--- config.mk ---
export PLATFORM = asap7
export DESIGN_NAME = traffic_ctrl_param
export DESIGN_NICKNAME = d
export VERILOG_FILES = /design/src/rtl/traffic_ctrl_param.sv
export SDC_FILE = /design/constraint.sdc
export NUM_CORES = 1
export LEC_CHECK = 0
export ABC_AREA = 1
export BUFFER_PORTS_ARGS = -buffer_cell BUFx2_ASAP7_75t_R
export CORE_MARGIN = 1
export CORE_UTILIZATION = 44
export CORNER = BC
export DETAILED_ROUTE_END_ITERATION = 16
export GPL_ROUTABILITY_DRIVEN = 0
export HOLD_SLACK_MARGIN = 12.0
export PLACE_DENSITY = 0.63
export SETUP_SLACK_MARGIN = 40.0
export SLEW_MARGIN = 0
export SYNTH_ARGS = -nofsm -noshare
export SYNTH_HDL_FRONTEND = slang
export SYNTH_SLANG_ARGS = --single-unit
--- constraint.sdc ---
# times in ps, capacitances in fF
create_clock -name CK -period 506 [get_ports CK]
set_input_delay 50.6 -clock CK [delete_from_list [all_inputs] [get_ports CK]]
set_output_delay 50.6 -clock CK [all_outputs]
set_load 0.5 [all_outputs]
--- src/rtl/traffic_ctrl_param.sv ---
// Parameterised two-road traffic light controller with pedestrian service,
// side-road green extension, flashing fault mode and a tick prescaler.
// Phase lengths are measured in prescaler ticks; the FSM only advances on a
// tick edge except for fault-mode entry/exit and invalid-state recovery.
module traffic_ctrl_param #(
    parameter int PRE_DIV = 8,
    parameter int TW      = 6,
    parameter int GMIN    = 20,
    parameter int GMAX    = 40,
    parameter int T_YEL   = 4,
    parameter int T_AR    = 2
) (
    input  logic       CK,
    input  logic       RN,
    input  logic       CLR,
    input  logic       EN,
    input  logic       SIDE_REQ,
    input  logic       PED_REQ,
    input  logic       FLASH,
    output logic [2:0] MAIN_LT,
    output logic [2:0] SIDE_LT,
    output logic       PED_WALK,
    output logic [2:0] STATE,
    output logic       TICK
);

    localparam int PW = $clog2(PRE_DIV);

    localparam logic [PW-1:0] PRE_LAST  = PW'(PRE_DIV - 1);
    localparam logic [TW-1:0] GMIN_LAST = TW'(GMIN - 1);
    localparam logic [TW-1:0] GMAX_LAST = TW'(GMAX - 1);
    localparam logic [TW-1:0] YEL_LAST  = TW'(T_YEL - 1);
    localparam logic [TW-1:0] AR_LAST   = TW'(T_AR - 1);
    localparam logic [TW-1:0] TMR_SAT   = '1;

    // Lamp encodings {G,Y,R}
    localparam logic [2:0] LAMP_G = 3'b100;
    localparam logic [2:0] LAMP_Y = 3'b010;
    localparam logic [2:0] LAMP_R = 3'b001;

    typedef enum logic [2:0] {
        MG  = 3'd0,
        MY  = 3'd1,
        AR1 = 3'd2,
        SG  = 3'd3,
        SY  = 3'd4,
        AR2 = 3'd5,
        FL  = 3'd6
    } state_t;

    state_t          state_q;
    state_t          state_d;
    logic [PW-1:0]   presc;
    logic [TW-1:0]   timer;
    logic            side_pend;
    logic            ped_pend;
    logic            ped_srv;
    logic            blink;
    logic            tick;
    logic            state_change;
    logic            enter_sg;
    logic            exit_sg;
    logic            exit_fl;

    assign tick         = EN && (presc == PRE_LAST);
    assign state_change = (state_d != state_q);
    assign enter_sg     = (state_d == SG) && (state_q != SG);
    assign exit_sg      = (state_q == SG) && (state_d != SG);
    assign exit_fl      = (state_q == FL) && (state_d != FL);

    assign TICK  = tick;
    assign STATE = state_q;

    // Prescaler: free-running modulo-PRE_DIV counter gated by EN
    always_ff @(posedge CK or negedge RN) begin
        if (!RN) begin
            presc <= '0;
        end else if (CLR) begin
            presc <= '0;
        end else if (EN) begin
            if (presc == PRE_LAST) begin
                presc <= '0;
            end else begin
                presc <= presc + 1'b1;
            end
        end
    end

    // State register
    always_ff @(posedge CK or negedge RN) begin
        if (!RN) begin
            state_q <= MG;
        end else if (CLR) begin
            state_q <= MG;
        end else begin
            state_q <= state_d;
        end
    end

    // Next-state logic: tick-paced phases, fault mode overrides on any edge
    always_comb begin
        state_d = state_q;
        case (state_q)
            MG: begin
                if (tick && (timer >= GMIN_LAST) && (side_pend || ped_pend)) begin
                    state_d = MY;
                end
            end
            MY: begin
                if (tick && (timer >= YEL_LAST)) begin
                    state_d = AR1;
                end
            end
            AR1: begin
                if (tick && (timer >= AR_LAST)) begin
                    state_d = SG;
                end
            end
            SG: begin
                if (tick && ((timer >= GMAX_LAST) ||
                             ((timer >= GMIN_LAST) && !SIDE_REQ))) begin
                    state_d = SY;
                end
            end
            SY: begin
                if (tick && (timer >= YEL_LAST)) begin
                    state_d = AR2;
                end
            end
            AR2: begin
                if (tick && (timer >= AR_LAST)) begin
                    state_d = MG;
                end
            end
            FL: begin
                if (!FLASH) begin
                    state_d = AR2;
                end
            end
            default: begin
                state_d = MG;
            end
        endcase
        if (FLASH && (state_q inside {MG, MY, AR1, SG, SY, AR2})) begin
            state_d = FL;
        end
    end

    // Phase timer: restarts on state change (except fault entry), saturating tick count
    always_ff @(posedge CK or negedge RN) begin
        if (!RN) begin
            timer <= '0;
        end else if (CLR) begin
            timer <= '0;
        end else if (state_change) begin
            if (state_d != FL) begin
                timer <= '0;
            end
        end else if (tick && (timer != TMR_SAT)) begin
            timer <= timer + 1'b1;
        end
    end

    // Request latches: set by any request, cleared as side green begins
    always_ff @(posedge CK or negedge RN) begin
        if (!RN) begin
            side_pend <= 1'b0;
            ped_pend  <= 1'b0;
        end else if (CLR) begin
            side_pend <= 1'b0;
            ped_pend  <= 1'b0;
        end else if (enter_sg) begin
            side_pend <= 1'b0;
            ped_pend  <= 1'b0;
        end else begin
            if (SIDE_REQ) begin
                side_pend <= 1'b1;
            end
            if (PED_REQ) begin
                ped_pend <= 1'b1;
            end
        end
    end

    // Pedestrian service flag held for the duration of one side-green phase
    always_ff @(posedge CK or negedge RN) begin
        if (!RN) begin
            ped_srv <= 1'b0;
        end else if (CLR) begin
            ped_srv <= 1'b0;
        end else if (enter_sg) begin
            ped_srv <= ped_pend;
        end else if (exit_sg) begin
            ped_srv <= 1'b0;
        end
    end

    // Fault-mode blink phase, toggled per tick and restarted on leaving fault mode
    always_ff @(posedge CK or negedge RN) begin
        if (!RN) begin
            blink <= 1'b0;
        end else if (CLR) begin
            blink <= 1'b0;
        end else if (exit_fl) begin
            blink <= 1'b0;
        end else if ((state_q == FL) && tick) begin
            blink <= ~blink;
        end
    end

    // Moore lamp decode; anything unexpected shows all-red
    always_comb begin
        MAIN_LT  = LAMP_R;
        SIDE_LT  = LAMP_R;
        PED_WALK = 1'b0;
        case (state_q)
            MG: begin
                MAIN_LT = LAMP_G;
            end
            MY: begin
                MAIN_LT = LAMP_Y;
            end
            SG: begin
                SIDE_LT  = LAMP_G;
                PED_WALK = ped_srv;
            end
            SY: begin
                SIDE_LT = LAMP_Y;
            end
            FL: begin
                MAIN_LT = {1'b0, blink, 1'b0};
                SIDE_LT = {1'b0, blink, 1'b0};
            end
            default: begin
                MAIN_LT = LAMP_R;
                SIDE_LT = LAMP_R;
            end
        endcase
    end

endmodule

## Word-level counts from Yosys, hierarchy flattened

Index checks and enable logic that the tools add are counted.

| cells by class | value |
|---|---|
| add/sub/neg operators | 2 |
| $lt $le $gt $ge | 4 |
| eq/ne operators | 14 |
| muxes and demuxes | 32 |
| bitwise operators | 1 |
| reduce and logical (&&, ||, !) cells | 25 |

Operators by type and width:

| operator | number |
|---|---|
| 3-bit 2-to-1 mux | 12 |
| 6-bit 2-to-1 mux | 4 |
| 3-bit case mux with 7 select lines | 1 |
| 3-bit case mux with 3 select lines | 2 |
| 3-bit nonzero test | 5 |
| 1-bit logical AND | 13 |
| 1-bit 2-to-1 mux | 13 |
| 3-bit == test (second input constant) | 4 |
| 3-bit by 2-bit == test with 1-bit output (second input constant) | 3 |
| 3-bit by 2-bit inequality test with 1-bit output (second input constant) | 3 |
| 6-bit by 1-bit adder with 6-bit output (second input constant) | 1 |
| 6-bit by 1-bit >= comparator with 1-bit output (second input constant) | 1 |
| 6-bit by 2-bit >= comparator with 1-bit output (second input constant) | 1 |
| 6-bit by 5-bit >= comparator with 1-bit output (second input constant) | 1 |
| 6-bit >= comparator (second input constant) | 1 |
| 6-bit inequality test (second input constant) | 1 |
| 6-bit nonzero test | 1 |
| 3-bit by 1-bit adder with 3-bit output (second input constant) | 1 |
| 3-bit by 1-bit == test with 1-bit output (second input constant) | 1 |
| 3-bit zero test | 1 |
| 3-bit inequality test | 1 |
| 3-bit inequality test (second input constant) | 1 |
| 1-bit logical OR | 2 |
| 2-bit AND reduction | 1 |
| 3 further kinds | 3 |

| storage, ports and cells | value |
|---|---|
| register bits | 16 |
| bits of input ports | 7 |
| output and inout port bits | 11 |
| logic and storage cells | 85 |

## Logic depth before layout (Yosys ltp)

Gate-level depths: netlist of the first run.

| logic depth | value |
|---|---|
| depth after elaboration | 12 |
| mapped depth | 14 |
| depth with buffers taken out | 14 |

## Least setup slack after synthesis of the first run

OpenSTA, ideal clock, no wires.

| timing path | value |
|---|---|
| kind | register -> register |
| start | register timer[2] |
| end | register timer[0] |
| library setup time | 15.1 ps |
| arrival time | 258.2 ps |
| data required time | 490.9 ps |
| setup slack | 232.6 ps |
| stages on the path, launching flop included | 13 |
| path buffers | 0 |
| period minus slack after synthesis | 273.4 ps |
| cell sequence | DFFASRHQNx1 NAND3x2 NOR2x1 NOR2x1 NAND2x1 NAND2x1 OAI21x1 XOR2x2 NOR2x2 OAI21x1 OAI21x1 NAND2x1 AOI21x1 |

| between the ends | value |
|---|---|
| word-level cells in the longest chain between the ends | 10 |
| elaborated cells between the ends (all ways) | 28 |
| those cells by class | 4 x order compare; 4 x eq/ne; 10 x mux; 10 x reduce/logical |

Ends and longest elaborated chain:

| element | line | source |
|---|---|---|
| start: declaration | 54 | `logic [TW-1:0] timer;` |
| start signal: assignment | 160 | `timer <= timer + 1'b1;` |
| 6-bit by 5-bit >= comparator with 1-bit output | 105, 121 |  |
| 1-bit logical AND | 121 | `((timer >= GMIN_LAST) && !SIDE_REQ))) begin` |
| 1-bit logical OR | 120 | `if (tick && ((timer >= GMAX_LAST) \|\|` |
| 1-bit logical AND | 120 |  |
| 3-bit 2-to-1 mux | 120 |  |
| 3-bit case mux with 7 select lines | 103 | `case (state_q)` |
| 3-bit 2-to-1 mux | 144 | `if (FLASH && (state_q inside {MG, MY, AR1, SG, SY, AR2})) begin` |
| 3-bit inequality test, on equally long branches | 66, 156 |  |
| 3-bit by 2-bit inequality test with 1-bit output (no line), or another cell as far along | n/a |  |
| 2-bit AND reduction (no line) / 6-bit 2-to-1 mux (equally long branches) | n/a |  |

Parallel ways exist; a longest one is shown, timed or not.
A chain may end at the register's enable or synchronous reset.

## Final worst setup path of the first run

| timing path | value |
|---|---|
| start | register state_q[0], in the netlist STATE[0] |
| end | register timer[0] |

| between the ends | value |
|---|---|
| word-level cells in the longest chain between the ends | 7 |
| elaborated cells between the ends (all ways) | 25 |
| those cells by class | 9 x eq/ne; 11 x mux; 5 x reduce/logical |

Ends and longest elaborated chain:

| element | line | source |
|---|---|---|
| start: declaration | 51 | `state_t state_q;` |
| start signal: assignment | 96 | `state_q <= state_d;` |
| 3-bit by 1-bit == test with 1-bit output, or another cell as far along | 103, 144 |  |
| 6-bit nonzero test | 144 |  |
| 1-bit logical AND | 144 |  |
| 3-bit 2-to-1 mux | 144 |  |
| 3-bit inequality test, on equally long branches | 66, 156 |  |
| 3-bit by 2-bit inequality test with 1-bit output (no line), or another cell as far along | n/a |  |
| 2-bit AND reduction (no line) / 6-bit 2-to-1 mux (equally long branches) | n/a |  |

Parallel ways exist; a longest one is shown, timed or not.

==> impl_summary.md, run 1 <==
Status
The flow ran to the end, and the final reports show no timing, DRC or antenna violations.

Worst setup path
The largest driver fanout on the critical path is 11. The worst register-to-register path ends at timer[0]$_DFFE_PN0P_. The type of the setup path with the least slack is reg -> reg.

The worst setup path is captured at a register. STA classifies the critical path startpoint as a register. The critical path crosses 12 cells after its start point. The most critical setup path has its startpoint at STATE[0]$_DFF_PN0_. The critical path contains buffers and inverters numbering 2 combined.

On the worst path, the slowest cell contributes a delay of 74 ps. STA puts the critical path data required time at 528 ps. The data arrival time at the worst-slack endpoint is 336 ps.

For flop-to-flop paths, the worst setup slack is 193 ps. Measured in cells, the most critical reg-to-reg path has a length of 12. The critical path goes through INVx4 -> AND3x1 -> INVx1 -> OAI21x1 -> NAND2x1 -> NAND3x1 -> OAI21x1 -> NOR2x1 -> OAI21x1 -> OAI21x1 -> NAND2x1 -> AOI21x1. The top cell family by delay on the critical path is compound AO/OA/AOI/OAI gates.

The beginning of the worst register-to-register path is STATE[0]$_DFF_PN0_. For this design, the slowest cell found on the critical path is DFFASRHQNx1_ASAP7_75t_R. The capturing instance or port of the critical path is timer[0]$_DFFE_PN0P_. The most numerous cell type found on the critical path is OAI21x1_ASAP7_75t_R.

Synth
The fraction of post-synthesis cell area in the top cell type by area is 0.2532. For this run, the number of Yosys warnings is 1. Summing every instance area after synthesis gives 23.96 sq um. In the synthesized netlist the async set-or-reset flop fraction comes to 1.000. The post-synthesis cell type count is 33. The complex-gate fraction of the synthesized area is 0.1735. The post-synthesis xor/xnor area fraction is 0.04687.

The most area-hungry cell type in the Yosys netlist is DFFASRHQNx1_ASAP7_75t_R. The main combinational cell family by area after synthesis is simple AND/OR/NAND/NOR gates. The share of the Yosys chip area taken by registers is 0.2532. The mean instance size in the synthesized netlist is 0.1274 sq um. Yosys attributes the largest share of cell area to DFFASRHQNx1_ASAP7_75t_R 25%, NAND2x1_ASAP7_75t_R 9.5%, OAI21x1_ASAP7_75t_R 7.8%.

In the synthesized netlist the dominant register cell turns out to be DFFASRHQNx1_ASAP7_75t_R. The simple-gate share of the synthesized area is 0.4163. The post-synthesis cell count is 188.

The commonest cells after synthesis are 26 x NAND2x1_ASAP7_75t_R, 22 x INVx1_ASAP7_75t_R, 16 x DFFASRHQNx1_ASAP7_75t_R, 16 x OAI21x1_ASAP7_75t_R, 13 x NOR2x1_ASAP7_75t_R. Of the total synthesized cell area, the portion taken by full adders, half adders and majority gates is 0. The synthesis-stage register bit count is 16. NAND2x1_ASAP7_75t_R is the most common cell in the netlist.

Cells and area
After filler insertion, the fill cell instance count of the layout stands at 295. The finished layout holds 270 standard cells, fillers aside. The number of antenna diodes in the final layout is 0.

At the end of the flow, the number of nets in the layout was 224. From synthesis to final layout, the design area changed by 11.87%. The sequential cells in the finished layout cover a total of 6.065 sq um. The multi-input combinational cells in the finished layout cover a total of 15.25 sq um.

The share of post-route cells with drive strength above 1 is 0.2685.

Drt
The detailed router put a total of 187 microns of wire on M2. The M4 wire length is 26 microns. The detail route stage leaves a number of antenna-violating nets equal to 0.

The wire length after detailed routing is 428 microns. In this run, the number of DRC markers left after iteration 0 of detailed routing was 13. The total via count in the routed design is 1631. The first TritonRoute pass finished after 2 iterations. The M3 wire length is 203 microns.

The via-per-instance ratio is 6.041. The routed length per placed instance is 1.585 microns. For this run, design rule violations remaining after detail routing come to 0.

Clock network
TritonCTS built the clock tree. Clock tree synthesis found a total of 16 sinks. After clock tree synthesis, the clock-pin slew on the worst setup and hold paths is 23 ps. The cell sitting at the root of the clock tree is a BUFx2_ASAP7_75t_R. The clock latency at the later pin of the worst-skew pair is 33 ps. The total setup buffers inserted after CTS is 0. The maximum number of buffers from clock root to sink is 2.

Clock tree synthesis inserted a total of 3 buffers. The number of buffers inserted for hold repair after clock tree synthesis is 0. Post-CTS repair changed the size of 0 cells. CTS built an H-tree with a depth of 1.

Power and ir drop
The power density over cell area is 4052 nW/um^2. The part of the total power dissipated in combinational logic is 0.357. The internal power consumption is 0.00006370 W. The register share of total power is 0.333.

The proportion of power drawn by the clock network is 0.311. The share of total power consumed by net switching is 0.4132. VDD sags by at most 867.3 uV. For this design the static power due to leakage is 13.92 nW.

The switching power is 0.00004486 W.

Timing
The number of pins exceeding their max-slew limit in the final report is 0. Headroom to the max-slew limit came out at 0.6833. Setup repair after global routing left no endpoint under its margin. The number of hold-slack violations in the final timing report was 0. The worst clock skew is 2.743 ps. Setup slack closes at 192.9 ps. The sum of negative setup slack is 0 ps. The post-route clock period utilization is 0.6188.

Setup violations remaining at the end of the flow were counted as 0. At the pin with the least slew margin, the transition time is 101.3 ps. The final period demand of the worst path is 313.1 ps. The maximum operating frequency is 3194 MHz.

Floorplan
In this run the vertical extent of the chip is 9.378 microns. The die outline width is 9.378 microns. The floorplan step defined a die boundary enclosing 87.95 sq um.

The number of primary I/O pins is 18. The floorplan has 27 rows. For this configuration, the core starts out at a cell density of 0.4474. The core region is 53.54 sq um.

Global routing
The first global-routing pass estimated 723 microns of wire. The total grt overflow is 0. The global routing usage summed across all routing layers is 0.06453.

The pin count of the biggest net entering global routing is 17. The number of global-route vias before repair was 1490.

Worst hold path
The type of the tightest min-delay check is in -> async.

Placement
The post-DP HPWL is 340.1 microns. The worst slack after detailed placement is 191.5 ps. During placement, the flow inserted port buffers numbering 17. The number of placed instances, taps included, is 266.

Run
Max-cap violations in this run came to 0.
[routing by layer]
| metal | GRT usage | vias to the layer above | share of wire |
|---|---|---|---|
| M5 | 0.02109 | 0 | 0.026 |
| M2 | 0.1596 | 910 | 0.44 |
| M6 | 0 | 0 | 0 |
| M1 | - | 641 | - |
| M7 | 0 | - | 0 |
| M3 | 0.1194 | 68 | 0.47 |
| M4 | 0.01360 | 12 | 0.061 |
[registers in the layout, indices dropped and copies added, names as in the netlist]
signal	cells
STATE	3
blink	1
ped_pend	1
ped_srv	1
presc	3
side_pend	1
timer	6
[power by group through the flow]
stage / Combinational, W / Clock, W / Sequential (W)
2_1_floorplan: 0.0000357 / 0 / 0.0000351
3_3_place_gp: 0.0000390 / 0 / 0.0000371
3_5_place_dp: 0.0000389 / 0 / 0.0000371
4_1_cts: 0.0000390 / 0.0000347 / 0.0000362
5_1_grt: 0.0000406 / 0.0000358 / 0.0000364
6_report: 0.0000387 / 0.0000337 / 0.0000361
[worst reg2reg max path: cells and delay by family (launching register included)]
family,cells,stage delay (ps)
buf+inv,2,40
compound gates,5,104
flops,1,74
simple gates,5,85
[cell families after synthesis]
family / count (synthesis)
other: 1
XOR/XNOR: 7
buffers and inverters: 38
AO/OA/AOI/OAI: 38
flip-flops: 16
AND/OR/NAND/NOR: 88
[cell usage in the layout, fill, tap and decap left out, types with 2 or more instances in the layout]
cell	n
NAND3x1_ASAP7_75t_R	11
AND2x2_ASAP7_75t_R	4
OAI21x1_ASAP7_75t_R	16
INVx4_ASAP7_75t_R	2
NOR3x1_ASAP7_75t_R	8
NAND2x2_ASAP7_75t_R	4
AOI21x1_ASAP7_75t_R	10
DFFASRHQNx1_ASAP7_75t_R	16
TIEHIx1_ASAP7_75t_R	16
INVx2_ASAP7_75t_R	3
INVx3_ASAP7_75t_R	2
XOR2x2_ASAP7_75t_R	7
AO21x1_ASAP7_75t_R	8
BUFx2_ASAP7_75t_R	20
OA21x2_ASAP7_75t_R	3
NOR2x2_ASAP7_75t_R	6
NOR2x1_ASAP7_75t_R	13
INVx1_ASAP7_75t_R	22
NAND2x1_ASAP7_75t_R	26
AND3x1_ASAP7_75t_R	6
OR3x1_ASAP7_75t_R	3
[worst min path at each step]
stage | to | slack, ps | cells past startpoint | startpoint
floorplan | STATE[0]$_DFF_PN0_ | 34 | 0 | RN
global placement | side_pend$_DFFE_PN0P_ | 38 | 1 | side_pend$_DFFE_PN0P_
detailed placement | side_pend$_DFFE_PN0P_ | 39 | 1 | side_pend$_DFFE_PN0P_
CTS | STATE[2]$_DFF_PN0_ | 20 | 1 | RN
global route | STATE[1]$_DFF_PN0_ | 19 | 1 | RN
finish | STATE[1]$_DFF_PN0_ | 20 | 1 | RN
[area by class of cell]
| class | instances | share of cell area |
|---|---|---|
| multi-input combinational | 133 | 0.5691 |
| sequential | 16 | 0.2263 |
| inverter | 30 | 0.05876 |
| tap | 54 | 0.05876 |
| timing repair buffer | 17 | 0.04625 |
| tie | 16 | 0.02612 |
| clock buffer | 4 | 0.01469 |
[stage by stage]
stage / hold WS, ps / utilization / power [W] / instance area [sq um]
detailed placement: 39.26 / 0.4932 / 0.00007607 / 26.40
global placement: 38.35 / 0.4932 / 0.00007606 / 26.40
CTS: 20.23 / 0.5005 / 0.0001099 / 26.80
global route: 18.76 / 0.5005 / 0.0001128 / 26.80
floorplan: 33.70 / - / 0.00007082 / 24.61
finish: 20.24 / 0.5005 / 0.0001086 / 26.80
(Power assumes the default switching activity.)
==> run 2, diff against run 1 <==
clock period = 290 ps   (was 506 ps; I/O delays follow)
==> run 2 against run 1 <==
  * Global-route usage up 0.17 points
  * Wire length up 5.4%
  * Via count up 9.4%
  * Largest cell class unchanged
  * Critical endpoint is now timer[4]$_DFFE_PN0P_
  * Largest power group unchanged
==> impl_summary.md, run 2 (synthesis gave the netlist of run 1 again) <==
Global routing
The number of global-route vias before repair was 1676. The pin count of the biggest net entering global routing is 16. The total grt overflow is 0. The first global-routing pass estimated 752 microns of wire.

In the global route stage, overall resource usage came out at 0.06622.

Power and ir drop
The completed layout was analyzed and its total power is 0.0001872 W. For this design the total switching power over the nets is 0.00008000 W. The internal portion of the total power is 0.0001072 W. The analysis attributes to cell leakage a power of 19.20 nW. VDD sags by at most 1365 uV.

The share of total power dissipated in combinational logic is 0.457. The register share of total power is 0.320. The share of total power consumed by net switching is 0.4273. Of the total power, the clock network draws 0.222.

Power spread over the standard cell area amounts to 6144 nW/um^2.

Clock network
The clock passes through at most 2 buffers. The TritonCTS clock tree is built. The clock sink count is 16. The clock latency at the later pin of the worst-skew pair is 33 ps. The tree is rooted in a BUFx2_ASAP7_75t_R. After clock tree synthesis, the clock-pin slew on the worst setup and hold paths is 22 ps. The number of buffers added by the clock tree synthesis step is 3. The number of H-tree branching levels is 1.

Worst setup path
The category of the worst setup path launch point is a register. The required time of the critical path is 311 ps. The slowest stage cell on the critical path is DFFASRHQNx1_ASAP7_75t_R. The sort of element at the end of the critical path is a register.

The top cell family by delay on the critical path is compound AO/OA/AOI/OAI gates. The longest individual stage delay on the worst path is 55 ps. Walking the worst path, the cells encountered are NOR2x2 -> NAND2x2 -> AOI21x1 -> AOI21x1 -> OAI21x1 -> XOR2x2 -> NOR2x2 -> OAI21x1 -> BUFx6f -> NOR3x1 -> OAI21x1 -> NAND2x1. The dominant cell type by count on the critical path is OAI21x1_ASAP7_75t_R. Of all nets on the critical path, the largest fanout is 8.

Data arrives at the worst endpoint at 282 ps. The type of the setup path with the least slack is reg -> reg. The number of buffers and inverters on the critical path is 1.

Drt
Dividing the detail-routed wire length by the instance count gives 1.469 microns. The DRC violation total after the first TritonRoute iteration is 19. Dividing the detail-routed via count by the number of cells gives 5.814. Once detail routing completed, the nets flagged for antenna violations numbered 0. The highest metal layer with signal wires is M5. Summed over all layers, the routed wires come to 451 microns. For this block, the via count after detailed routing is 1785. The M3 wire length is 228 microns. The M4 wire length is 35 microns. The first TritonRoute pass finished after 5 iterations. The total routed wire length on the M2 layer is 176 microns. The post-detailed-route DRC marker count is 0.

Floorplan
In this run the horizontal extent of the chip is 9.378 microns. The area of the die is 87.95 sq um. The starting utilization of the core area is 0.4474. The number of primary I/O pins is 18. The site row count is 27. In this run the vertical extent of the chip is 9.378 microns. In this run the standard cell core region covers 53.54 sq um.

Placement
The placed instances occupy a cell area of 26.73 sq um. Including well taps, the total number of placed cells is 269. Input and output buffers added on the ports amount to 17. The post-DP HPWL is 331.6 microns.

Timing
Of the available clock period, the critical path in the final layout requires 0.9004. Summed over all failing endpoints, the final setup total negative slack is 0 ps. The number of pins exceeding their max-slew limit in the final report is 0. Setup violations remaining at the end of the flow were counted as 0. The maximum operating frequency is 3830 MHz.

Setup repair after global routing could not meet its margin everywhere. The number of hold-slack violations in the final timing report came to 0. Headroom to the max-slew limit came out at 0.6784. Subtracting the final worst setup slack from the clock period gives 261.1 ps. At the pin with the least slew margin, the transition time is 102.9 ps.

Between clock sinks in the finished design, the worst skew comes to 2.162 ps.

Cells and area
The number of antenna repair diodes is 0. The flip-flop count of the largest register after layout is 6. The non-filler instance count after layout is 307.

After filler insertion, the fill cell instance count of the layout stands at 287. The final design utilization is 0.5692. The synthesis-to-layout area growth is 27.21%. timer holds more flip-flops than any other register. In the layout the commonest cells are 26 x NAND2x1_ASAP7_75t_R, 25 x BUFx2_ASAP7_75t_R, 24 x BUFx3_ASAP7_75t_R. Of the cells placed in the final design, the portion with a size suffix greater than 1 is 0.3834. Leaving out fill and tap cells, the most frequent cell in the layout is NAND2x1_ASAP7_75t_R. The final layout net count is 262.

The post-route cell area is 30.47 sq um.

Status
The run finished with clean final reports.

Run
The number of maximum-capacitance violations is 0.

Worst hold path
The type of the tightest min-delay check is in -> reg.
## run 2: cell count changes in the layout (fill, tap and decap cells not counted)
| cell | change |
|---|---|
| AND3x1_ASAP7_75t_R | -1 |
| AND3x2_ASAP7_75t_R | +1 |
| BUFx2_ASAP7_75t_R | +5 |
| BUFx3_ASAP7_75t_R | +24 |
| BUFx6f_ASAP7_75t_R | +9 |
| BUFx8_ASAP7_75t_R | -1 |
| NOR2x1_ASAP7_75t_R | -1 |
| NOR2x2_ASAP7_75t_R | +1 |
## run 2: power by group through the flow
stage	clock, W	sequential (W)	combinational [W]
final	0.0000416	0.0000600	0.0000856
after global routing	0.0000447	0.0000602	0.0000894
after CTS	0.0000424	0.0000600	0.0000850
after global placement	0	0.0000648	0.0000697
after detailed placement	0	0.0000648	0.0000695
after floorplan	0	0.0000616	0.0000623
## run 2: per-stage QoR
stage,setup WS (ps),hold slack [ps]
final,28.88,15.50
after detailed placement,12.54,36.31
after global placement,11.84,35.98
after floorplan,18.92,12.10
after CTS,31.36,15.90
after global routing,20.62,15.59
## run 2: what timing repair did
item / in CTS / in global routing
endpoints found under the hold margin: 18 / 0
gates cloned: 0 / 0
setup endpoints to repair: 6 / 9
setup buffers: 24 / 6
pin swaps: 11 / 5
resized for setup: 2 / 1
hold buffers: 5 / 0
## run 2: worst reg2reg max path: stages (launching register included)
cell                     delay (ps)
DFFASRHQNx1_ASAP7_75t_R          55
NOR2x2_ASAP7_75t_R               18
NAND2x2_ASAP7_75t_R              24
AOI21x1_ASAP7_75t_R              20
AOI21x1_ASAP7_75t_R              17
OAI21x1_ASAP7_75t_R              18
XOR2x2_ASAP7_75t_R               25
NOR2x2_ASAP7_75t_R                9
OAI21x1_ASAP7_75t_R              12
BUFx6f_ASAP7_75t_R               18
NOR3x1_ASAP7_75t_R               11
OAI21x1_ASAP7_75t_R              11
NAND2x1_ASAP7_75t_R              11
## run 2: metal layers
metal	GRT usage	up-vias
M1	-	716
M2	0.1580	959
M3	0.1337	92
M4	0.01360	18
M5	0.01373	0
M6	0	0
M7	0	-
## run 2: worst paths after layout
kind,startpoint,endpoint,slack (ps),cells past startpoint
setup / recovery,presc[1]$_DFFE_PN0P_,timer[4]$_DFFE_PN0P_,29,12
hold / removal,EN,presc[0]$_DFFE_PN0P_,16,4
setup reg to reg,presc[1]$_DFFE_PN0P_,timer[4]$_DFFE_PN0P_,29,12
hold reg to reg,side_pend$_DFFE_PN0P_,side_pend$_DFFE_PN0P_,41,1
max in group asynchronous,RN,STATE[2]$_DFF_PN0_,234,4
min in group asynchronous,RN,timer[0]$_DFFE_PN0P_,18,3
## run 2: area by class of cell
cell class | count | area [sq um] | share of cell area
multi-input cells | 133 | 15.32 | 0.5029
flip-flops and latches | 16 | 6.065 | 0.1990
repair buffers | 55 | 5.016 | 0.1646
inverters | 30 | 1.575 | 0.05167
well taps | 54 | 1.575 | 0.05167
tie cells | 16 | 0.6998 | 0.02297
clock buffers | 3 | 0.2187 | 0.007177
==> run 3, diff against run 2 <==
SETUP_SLACK_MARGIN = 2.0   (was 40.0)
==> run 3 against run 2 <==
  * Global-route usage barely moved
  * First-iteration DRC count grew 89%
  * Flip-flop and latch count unchanged
  * Non-clock buffer count decreased by 22
  * Largest power group unchanged
  * Highest routed layer unchanged
  * Register-to-register slack worse by 14 ps
  * Count of clock-buffer cells in the layout increased by 1
  * Sequential power rose by 2%
  * Die area is the same
  * Combinational power down 11%
  * Utilization shrank 4.2 points
  * Clock power is 38% higher
==> impl_summary.md, run 3 (synthesis gave the netlist of run 1 again) <==
Floorplan
The floorplan step defined a core boundary enclosing 53.54 sq um. The area of the die is 87.95 sq um. The initial utilization of the core area, before any placement, comes to 0.4474.

The die is 9.378 microns wide. The die is 9.378 microns tall. 18 I/O pins were placed. The site row count is 27.

Clock network
CTS built an H-tree with a depth of 1. The clock-pin slew of the registers on the worst-case setup and hold paths is 23 ps. The maximum number of buffers from clock root to sink is 2.

For the worst-skew pair, the clock arrives at the later sink with an insertion delay of 33 ps. The clock sink count is 16. The number of buffers added by the clock tree synthesis step is 3. The cell chosen for the clock root is BUFx2_ASAP7_75t_R. TritonCTS built the clock tree.

Drt
The routed length per placed instance is 1.577 microns. The detailed-router iteration count before antenna repair is 3. In this run the remaining antenna-violating nets after routing total 0. The DRC violation total after the first TritonRoute iteration is 36. The via-per-instance ratio is 5.839. The M4 wire length is 20 microns. For this run, design rule violations remaining after detail routing come to 0.

The routed design uses 223 microns of M3 wire. The total via count in the routed design is 1670. The routed design has 451 microns of wire.

For this block, wires on M2 add up to 193 microns.

Timing
The number of hold-slack violations in the final timing report is 0. Based on the critical path, the design can be clocked at up to 3636 MHz. The sum of negative setup slack is 0 ps. The clock arrives with 2.869 ps of skew. The final period demand of the worst path is 275.0 ps. The final number of setup-violating endpoints is 0. The transition time at the pin with the least slew margin is 99.69 ps. The worst slew margin relative to its limit is 0.6885.

The number of pins exceeding their max-slew limit in the final report is 0. Setup repair after global routing left no endpoint under its margin. On the final layout, the worst hold slack is 15.05 ps. Of the available clock period, the critical path in the final layout requires 0.9484.

Cells and area
In the final layout, the share of cells above drive strength 1 is 0.3233. The register with the most flip-flops in the layout has 6 of them. The library cells used most frequently in the layout, excluding fill and tap cells, are 26 x NAND2x1_ASAP7_75t_R, 26 x BUFx2_ASAP7_75t_R, 22 x INVx1_ASAP7_75t_R.

The final layout net count is 240. The number of antenna repair diodes is 0. The register with the highest flop count is timer. The synthesis-to-layout area growth is 17.83%.

Global routing
The global routing usage summed across all routing layers is 0.06661. The number of global-route vias before repair was 1553. For this run the aggregate overflow at the end of global routing stands at 0. Entering global routing, the biggest net connects 16 pins. The first-pass GRT wire length is 729 microns.

Run
Across the run, the number of max-cap violations was 0.

Worst hold path
In this run the worst hold path is classified as in -> reg.

Placement
The post-DP HPWL is 343.1 microns. Input and output buffers added on the ports amount to 17.

Status
The flow ran to the end, and the final reports show no timing, DRC or antenna violations.

Worst setup path
STA puts the critical path data required time at 311 ps. STA classifies the critical path startpoint as a register. Traced cell by cell, the critical path runs through NAND3x2 -> NOR2x1 -> NOR2x1 -> NAND2x1 -> NAND2x1 -> OAI21x1 -> XOR2x2 -> NOR2x2 -> OAI21x1 -> BUFx3 -> NOR3x1 -> OAI21x1 -> NAND2x1. The slowest stage cell on the critical path is DFFASRHQNx1_ASAP7_75t_R. For the worst setup path, the data arrival time is 296 ps. The critical path is of the reg -> reg type.

Of all nets on the critical path, the largest fanout is 6. STA classifies the critical path endpoint as a register. The longest individual stage delay on the worst path is 62 ps.

The top cell family by delay on the critical path is simple AND/OR/NAND/NOR gates. The sum of buffers and inverters on the critical path is 1.

Power and ir drop
The leakage power of the design is 15.57 nW. IR analysis of the VDD net gives a maximum drop of 1667 uV. The total design power is 0.0001948 W. For this design the ratio of total power to cell area is 6900 nW/um^2.
run 3: cell count changes in the layout (fill, tap and decap cells not counted), sizes merged:
cell and delta:
BUF -21
run 3: stage by stage:
step | cells | setup WS [ps] | cell area, sq um | utilization
final | 286 | 14.96 | 28.23 | 0.5272
after global placement | 272 | 9.169 | 26.93 | 0.5030
after detailed placement | 272 | 7.846 | 26.93 | 0.5030
after global routing | 286 | 4.925 | 28.23 | 0.5272
after floorplan | 203 | 16.64 | 24.61 | -
after CTS | 282 | 3.015 | 27.76 | 0.5185
run 3: layout make-up:
cell class | count | area [sq um]
clock buffers | 4 | 0.3937
fillers | 327 | 25.31
inverters | 30 | 1.575
multi-input cells | 133 | 15.31
flip-flops and latches | 16 | 6.065
well taps | 54 | 1.575
tie cells | 16 | 0.6998
repair buffers | 33 | 2.610
run 3: path summary, 6_finish.rpt:
| path | slack (ps) | start | cells past startpoint | end |
|---|---|---|---|---|
| max in group asynchronous | 224 | RN | 5 | timer[5]$_DFFE_PN0P_ |
| worst min register to register | 39 | side_pend$_DFFE_PN0P_ | 1 | side_pend$_DFFE_PN0P_ |
| worst min-delay path | 15 | EN | 4 | presc[0]$_DFFE_PN0P_ |
| worst max-delay path | 15 | timer[2]$_DFFE_PN0P_ | 13 | timer[5]$_DFFE_PN0P_ |
| min in group asynchronous | 24 | RN | 4 | presc[1]$_DFFE_PN0P_ |
| worst max register to register | 15 | timer[2]$_DFFE_PN0P_ | 13 | timer[5]$_DFFE_PN0P_ |
run 3: worst min-delay path: cells and delay by family:
| family | cells | cell delay (ps) |
|---|---|---|
| buffers and inverters | 2 | 17 |
| AND/OR/NAND/NOR | 2 | 16 |
run 3: what timing repair did:
| item | 4_1_cts | 5_1_grt |
|---|---|---|
| hold buffers | 6 | 0 |
| endpoints found under the setup margin | 0 | 6 |
| setup buffers | 0 | 4 |
| hold endpoints to repair | 18 | 0 |
| gates resized for setup | 0 | 1 |
run 3: metal layers:
metal	vias to the layer above	part of all wire	track usage
M1	673	-	-
M6	0	0	0
M5	0	0.031	0.02256
M4	13	0.044	0.01220
M3	64	0.49	0.1312
M7	-	0	0
M2	920	0.43	0.1565
run 3: power breakdown:
| part | leakage [nW] | switching, W | internal, W |
|---|---|---|---|
| Sequential | 1.67 | 0.00000502 | 0.0000562 |
| Combinational | 13.6 | 0.0000462 | 0.0000297 |
| Clock | 0.283 | 0.0000281 | 0.0000295 |
| Total | 15.6 | 0.0000793 | 0.000115 |
